$ cat config.mk
export PLATFORM = asap7
export DESIGN_NAME = alu_share_ctrl
export DESIGN_NICKNAME = d
export VERILOG_FILES = /design/src/rtl/alu_share_ctrl.sv
export SDC_FILE = /design/constraint.sdc
export NUM_CORES = 1
export LEC_CHECK = 0
export ABC_AREA = 0
export BUFFER_PORTS_ARGS = -buffer_cell BUFx2_ASAP7_75t_R
export CAP_MARGIN = 20
export CORE_AREA = 1.5 1.5 6.9 9.2
export CORNER = WC
export CTS_CLUSTER_SIZE = 10
export DETAILED_ROUTE_END_ITERATION = 8
export DIE_AREA = 0 0 8.4 10.7
export GPL_TIMING_DRIVEN = 0
export PLACE_DENSITY_LB_ADDON = 0.25
export SETUP_SLACK_MARGIN = 10.0
export SLEW_MARGIN = 30
export SYNTH_ARGS = -nofsm -noshare
export SYNTH_HDL_FRONTEND = slang
export SYNTH_SLANG_ARGS = --single-unit
$ cat constraint.sdc
# times in ps, capacitances in fF
create_clock -name clk -period 375 [get_ports clk]
set_clock_uncertainty 15 [all_clocks]
set_input_delay 18.75 -clock clk [delete_from_list [all_inputs] [get_ports clk]]
set_output_delay 18.75 -clock clk [all_outputs]
set_load 0.5 [all_outputs]
$ cat src/rtl/alu_share_ctrl.sv
// Round-robin sharing of one combinational ALU between two valid/ready requesters.
// Operands are latched onto the ALU for ALU_LAT cycles, then a registered result is offered.
module alu_share_ctrl #(
    parameter int WIDTH   = 4,
    parameter int OPW     = 3,
    parameter int ALU_LAT = 1
) (
    input  logic             clk,
    input  logic             rst,
    input  logic             r0_valid,
    output logic             r0_ready,
    input  logic [OPW-1:0]   r0_op,
    input  logic [WIDTH-1:0] r0_a,
    input  logic [WIDTH-1:0] r0_b,
    input  logic             r1_valid,
    output logic             r1_ready,
    input  logic [OPW-1:0]   r1_op,
    input  logic [WIDTH-1:0] r1_a,
    input  logic [WIDTH-1:0] r1_b,
    output logic [OPW-1:0]   alu_op,
    output logic [WIDTH-1:0] alu_a,
    output logic [WIDTH-1:0] alu_b,
    input  logic [WIDTH-1:0] alu_y,
    output logic             rsp_valid,
    input  logic             rsp_ready,
    output logic             rsp_id,
    output logic [WIDTH-1:0] rsp_y,
    output logic             busy
);

    typedef enum logic [1:0] {
        IDLE,
        EXEC,
        RESP
    } state_t;

    localparam logic [3:0] CNT_INIT = 4'(ALU_LAT - 1);

    state_t     state;
    state_t     state_nxt;
    logic       last_grant;
    logic [3:0] cnt;

    // Tie-break favours the requester that was not granted last time.
    always_comb begin
        state_nxt = state;
        r0_ready  = 1'b0;
        r1_ready  = 1'b0;
        case (state)
            IDLE: begin
                if (!rst) begin
                    r0_ready = r0_valid & (~r1_valid | last_grant);
                    r1_ready = r1_valid & (~r0_valid | ~last_grant);
                end
                if (r0_ready || r1_ready) begin
                    state_nxt = EXEC;
                end
            end
            EXEC: begin
                if (cnt == 4'd0) begin
                    state_nxt = RESP;
                end
            end
            RESP: begin
                if (rsp_ready) begin
                    state_nxt = IDLE;
                end
            end
            default: state_nxt = IDLE;
        endcase
    end

    always_ff @(posedge clk) begin
        if (rst) begin
            state      <= IDLE;
            last_grant <= 1'b1;
            cnt        <= 4'd0;
            alu_op     <= '0;
            alu_a      <= '0;
            alu_b      <= '0;
            rsp_valid  <= 1'b0;
            rsp_id     <= 1'b0;
            rsp_y      <= '0;
        end else begin
            state <= state_nxt;
            case (state)
                IDLE: begin
                    if (r0_ready) begin
                        alu_op     <= r0_op;
                        alu_a      <= r0_a;
                        alu_b      <= r0_b;
                        rsp_id     <= 1'b0;
                        last_grant <= 1'b0;
                        cnt        <= CNT_INIT;
                    end else if (r1_ready) begin
                        alu_op     <= r1_op;
                        alu_a      <= r1_a;
                        alu_b      <= r1_b;
                        rsp_id     <= 1'b1;
                        last_grant <= 1'b1;
                        cnt        <= CNT_INIT;
                    end
                end
                EXEC: begin
                    if (cnt != 4'd0) begin
                        cnt <= cnt - 4'd1;
                    end else begin
                        rsp_y     <= alu_y;
                        rsp_valid <= 1'b1;
                    end
                end
                RESP: begin
                    if (rsp_ready) begin
                        rsp_valid <= 1'b0;
                    end
                end
                default: ;
            endcase
        end
    end

    assign busy = (state != IDLE);

endmodule

# --- Word-level counts from Yosys, hierarchy flattened ---
# Cells that the tools add are included.
classes:
  addsub: 1
  n_mul: 0
  div_mod_pow: 0
  magnitude_cmp: 0
  eq_ne: 8
  n_shift: 0
  n_mux: 25
  bitwise_logic: 8
  reduce_logical: 13
ops:
  columns: ["cell", "count"]
  rows:
  - ["4-bit 2-to-1 mux", 7]
  - ["1-bit 2-to-1 mux", 10]
  - ["2-bit inequality test, second input constant", 5]
  - ["3-bit AND reduction", 3]
  - ["4-bit one-hot mux with 2 select lines", 1]
  - ["2-bit nonzero test", 4]
  - ["2-bit 2-to-1 mux", 3]
  - ["3-bit 2-to-1 mux", 2]
  - ["2-bit one-hot mux with 3 select lines", 1]
  - ["4-bit logical NOT", 1]
  - ["1-bit NOT", 4]
  - ["2-bit AND reduction", 2]
  - ["4-bit nonzero test", 1]
  - ["4-bit by 1-bit subtractor with 4-bit output, second input constant", 1]
  - ["3-bit inequality test, second input constant", 1]
  - ["1-bit bitwise AND", 2]
  - ["2-bit by 1-bit equality test with 1-bit output, second input constant", 1]
  - ["2-bit equality test, second input constant", 1]
  - ["2-bit logical NOT", 1]
  - ["1-bit OR", 2]
  - ["1-bit one-hot mux with 2 select lines", 1]
  - ["1-bit logical OR", 1]
word_totals:
  regBits: 24
  latch_bits: 0
  ram_bits: 0
  mem_bits_ro: 0
  in_bits: 31
  output_inout_bits: 20
  word_cells: 64
  n_memories: 0

# --- Longest topological paths before layout ---
depth:
  depth_word: 9
  depth_mapped: 6
  depth_no_buf: 5

# --- Worst setup path after synthesis ---
# OpenSTA, ideal clock, no wires.
synth_path:
  path_type: "register to register"
  from: "register state[1]"
  to: "register alu_a[0]"
  setup_time_ps: 28.2
  arrival_time_ps: 322.1
  required_ps: 331.8
  path_slack_ps: 9.8
  stages_incl_launch_ff: 7
  path_buffers: 1
  period_less_slack_ps: 365.2
  path_cell_list: "DFFHQNx1 NAND2x2 OR4x2 INVx4 BUFx12f AO21x2 OA21x2"
synth_between:
  elab_chain_cells: 4
  word_cells_on_any_way: 6
  classes_between: "3 x mux; 3 x reduce/logical"
synth_lines:
  columns: ["item", "line_no", "source"]
  rows:
  - ["from (decl)", "39", "state_t state;"]
  - ["from (signal assigned)", "85", "state <= state_nxt;"]
  - ["2-bit logical NOT *", "49", "case (state)"]
  - ["1-bit 2-to-1 mux *", "49", null]
  - ["named net r0_ready", "11", "output logic r0_ready,"]
  - ["2-bit nonzero test (no source line)", null, null]
  - ["2-bit AND reduction (no source line)", null, null]
  - ["to (signal assigned)", "90", "alu_a <= r0_a;"]
  - ["to (signal assigned)", "97", "alu_a <= r1_a;"]
  - ["to (decl)", "21", "output logic [WIDTH-1:0] alu_a,"]
# The timed path passes the listed nets; every way through them passes the cells marked *.
# A chain may end at the register's enable or synchronous reset.

# --- Final worst setup path ---
layout_path:
  from: "register state[0]"
  to: "output r0_ready"
layout_between:
  elab_chain_cells: 2
layout_lines:
  columns: ["item", "line_no"]
  rows:
  - ["2-bit logical NOT", "49"]
  - ["1-bit 2-to-1 mux", "49"]
  - ["to (decl)", "11"]
# No other way between the ends.

==> qor.yml <==
cts:
  root_buffer: "BUFx2"
  cts.htree.levels: 1
  clock_path_buffers: 2
  cts.reportedPaths.clkPinSlew_ps: 66
  cts_buffers: 3
  cts.sinks: 24
  clk-insertion-delay-late_ps: 74
  cts_tree: "built"
global_routing:
  grt_use_total_pct: 6.84
  globalRoutem2Util_pct: 13.2
  grtUsagem3_pct: 15.1
  grt_pass1_wl_um: 805
  grt-ovfl-total: 0
  grt-busiest-layer: "M3"
  grt_max_degree: 14
  m4_usage_pct: 2.52
  grt_pass1_vias: 1814
critical_path:
  r2r-end: "alu_op[1]"
  ff2ff_setup_slack_ps: -4
  criticalPathCategory: "flip-flop to output port"
  slowest_stage: "DFFHQNx1"
  worst_r2r_startpoint: "state[0]"
  cp_top_family: "flip-flops"
  startpoint_type: "flip-flop"
  endpoint_kind: "output port"
  crit_path_max_incr_delay_ps: 108
  cp.arrival_ps: 350
  path_cells: "NAND2x2, OR4x2, INVx4, BUFx12f, BUFx6f"
  crit_buf_inv: 3
  rr_worst_depth: 7
  path_max_fanout: 4
  worst-endpoint-required_ps: 341
final_layout:
  final_util_pct: 71.6
  synthToLayoutAreaGrowth_pct: 45.3
  nets: 287
  drive_above_1_share_pct: 69.8
  final_cell_mix: "BUFx2 (94), OA21x2 (35), DFFHQNx1 (24)"
  final_area_sq_um: 29.0
  layout_commonest_cell: "BUFx2"
  fin_cells: 311
  antenna_cells: 0
flow_run:
  drv_cap: 0
synthesis:
  ys_ff_latch: 24
  synth_area_leader_cell: "DFFHQNx1"
  yosysSeqAreaShare_pct: 35.1
  syn_inst: 162
  synth.top_cell.area_share_pct: 35.1
  netlist_area_sq_um: 19.9
  syn_avg_cell_area_sq_um: 0.123
  ys_types: 28
  synth_warnings: 1
  syn-num-nets: 193
  synthTopCellsByArea: "DFFHQNx1 (35%), OA21x2 (18%), OA211x2 (9.4%), INVx1 (5.3%), AO21x2 (4.6%)"
die:
  fp.dieW_um: 8.40
  io_pins: 51
  rows: 28
  start_util_pct: 49.3
  chipHeight_um: 10.7
  coreArea_sq_um: 40.4
  die_area_sq_um: 89.9
pwr:
  power_density_nw_per_um2: 5060
  worst_ir_drop_vdd_mv: 2.76
  leakage_uw: 0.399
timing:
  slew_violations: 0
  setup_ws_ps: -8.96
  fmax_ghz: 2.60
  hold_viol_final: 0
  layout_min_cycle_time_ps: 384
  rsz0062_at_grt: "yes"
  final-setup-viol-count: 2
  worst_slew_pin_slew_ps: 98.4
  setup_tns_ps: -12.8
  relSlewSlack_pct: 69.2
  period_share_pct: 102
route:
  vias: 1870
  drt_iter0_markers: 16
  dr.pass1.iters: 2
  drc: 0
  post_drt_wl_per_cell_um: 1.68
  routed_wl_um: 522
  avgViaCountPerCell: 6.01
  drtAntennaViolNets: 0
hold_path:
  min_path_type: "input pin to flip-flop"
  min_to: "alu_b[0]"
  whs_path_depth: 4
  hp-start: "r0_b[0]"
placement:
  pre_cts_ws_ps: -8.30
  post-place-cells: 267
  gp_congestion: 0.513
  io_buffers: 49
  postPlaceCellArea_sq_um: 25.1
  dp_hpwl_um: 370
status:
  status: "finished, violations left"
  failed_checks: "negative setup slack"
==> worst max path at each step <==
stage | start | end | slack [ps] | cells past startpoint
detailed placement | state[1] | alu_op[2] | -8 | 6
global route | state[0] | r0_ready | -20 | 5
finish | state[0] | r0_ready | -9 | 5
global placement | state[0] | alu_op[2] | -3 | 6
CTS | last_grant | alu_op[1] | -9 | 7
floorplan | state[1] | alu_a[0] | 10 | 6
==> timing repair <==
item / 4_1_cts / 5_1_grt
setup buffers: 9 / 6
hold buffers: 19 / 5
gates resized for setup: 7 / 6
pin swaps: 3 / 4
endpoints found under the setup margin: 17 / 15
cloned: 0 / 1
hold endpoints to repair: 20 / 5
==> cells by family after synthesis <==
logic type / after synthesis / share of synthesized area [%]
AO/OA/AOI/OAI: 68 / 37.0
buffers and inverters: 40 / 13.4
AND/OR/NAND/NOR: 30 / 14.5
flip-flops: 24 / 35.1
==> tightest hold or removal path, stage by stage <==
cell and delay (ps):
BUFx2 23, BUFx2 26, OA21x2 34, OA21x2 23
==> cell type report <==
class	instances	area (sq um)
fill	224	11.5
multi-input combinational	99	10.7
timing repair buffer	88	6.60
inverter	25	1.17
clock buffer	4	0.335
sequential	24	7.00
tap	56	1.63
buffer	15	1.53
==> Yosys cell counts <==
master,count
BUFx6f,2
BUFx12f,1
AOI221x1,2
AND4x1,2
BUFx3,2
NAND3x1,1
OR3x1,4
AND2x2,3
OR4x1,1
OA21x2,35
INVx4,1
AND5x1,1
NOR2x1,6
NAND2x2,1
OR2x4,1
OAI21x1,2
AOI21x1,1
BUFx5,1
OA211x2,16
NAND2x1,6
INVx1,24
OR4x2,1
BUFx4,1
BUFx2,8
AO21x2,9
AO21x1,3
AND3x1,3
DFFHQNx1,24
==> flip-flops by register name, indices dropped and copies added (netlist names) <==
signal,flops
alu_b,4
alu_op,3
last_grant,1
cnt,4
rsp_id,1
rsp_y,4
alu_a,4
state,2
rsp_valid,1
==> per-stage QoR <==
stage / total power (uW) / hold WS [ps]
finish: 146 / 3.16
floorplan: 99.5 / 21.6
global placement: 111 / 38.2
CTS: 144 / 2.92
global route: 151 / 0.158
detailed placement: 112 / 40.0
==> where the power goes <==
part	switching [uW]	internal (uW)
Clock	18.7	10.3
Sequential	1.79	65.5
Combinational	19.8	29.9
==> layer usage <==
layer | up-vias | wire length [um]
M1 | 739 | -
M7 | - | 0
M4 | 24 | 49
M3 | 109 | 279
M6 | 0 | 0
M5 | 0 | 25
M2 | 998 | 168
Note: power is estimated with default switching activity, not from simulation.
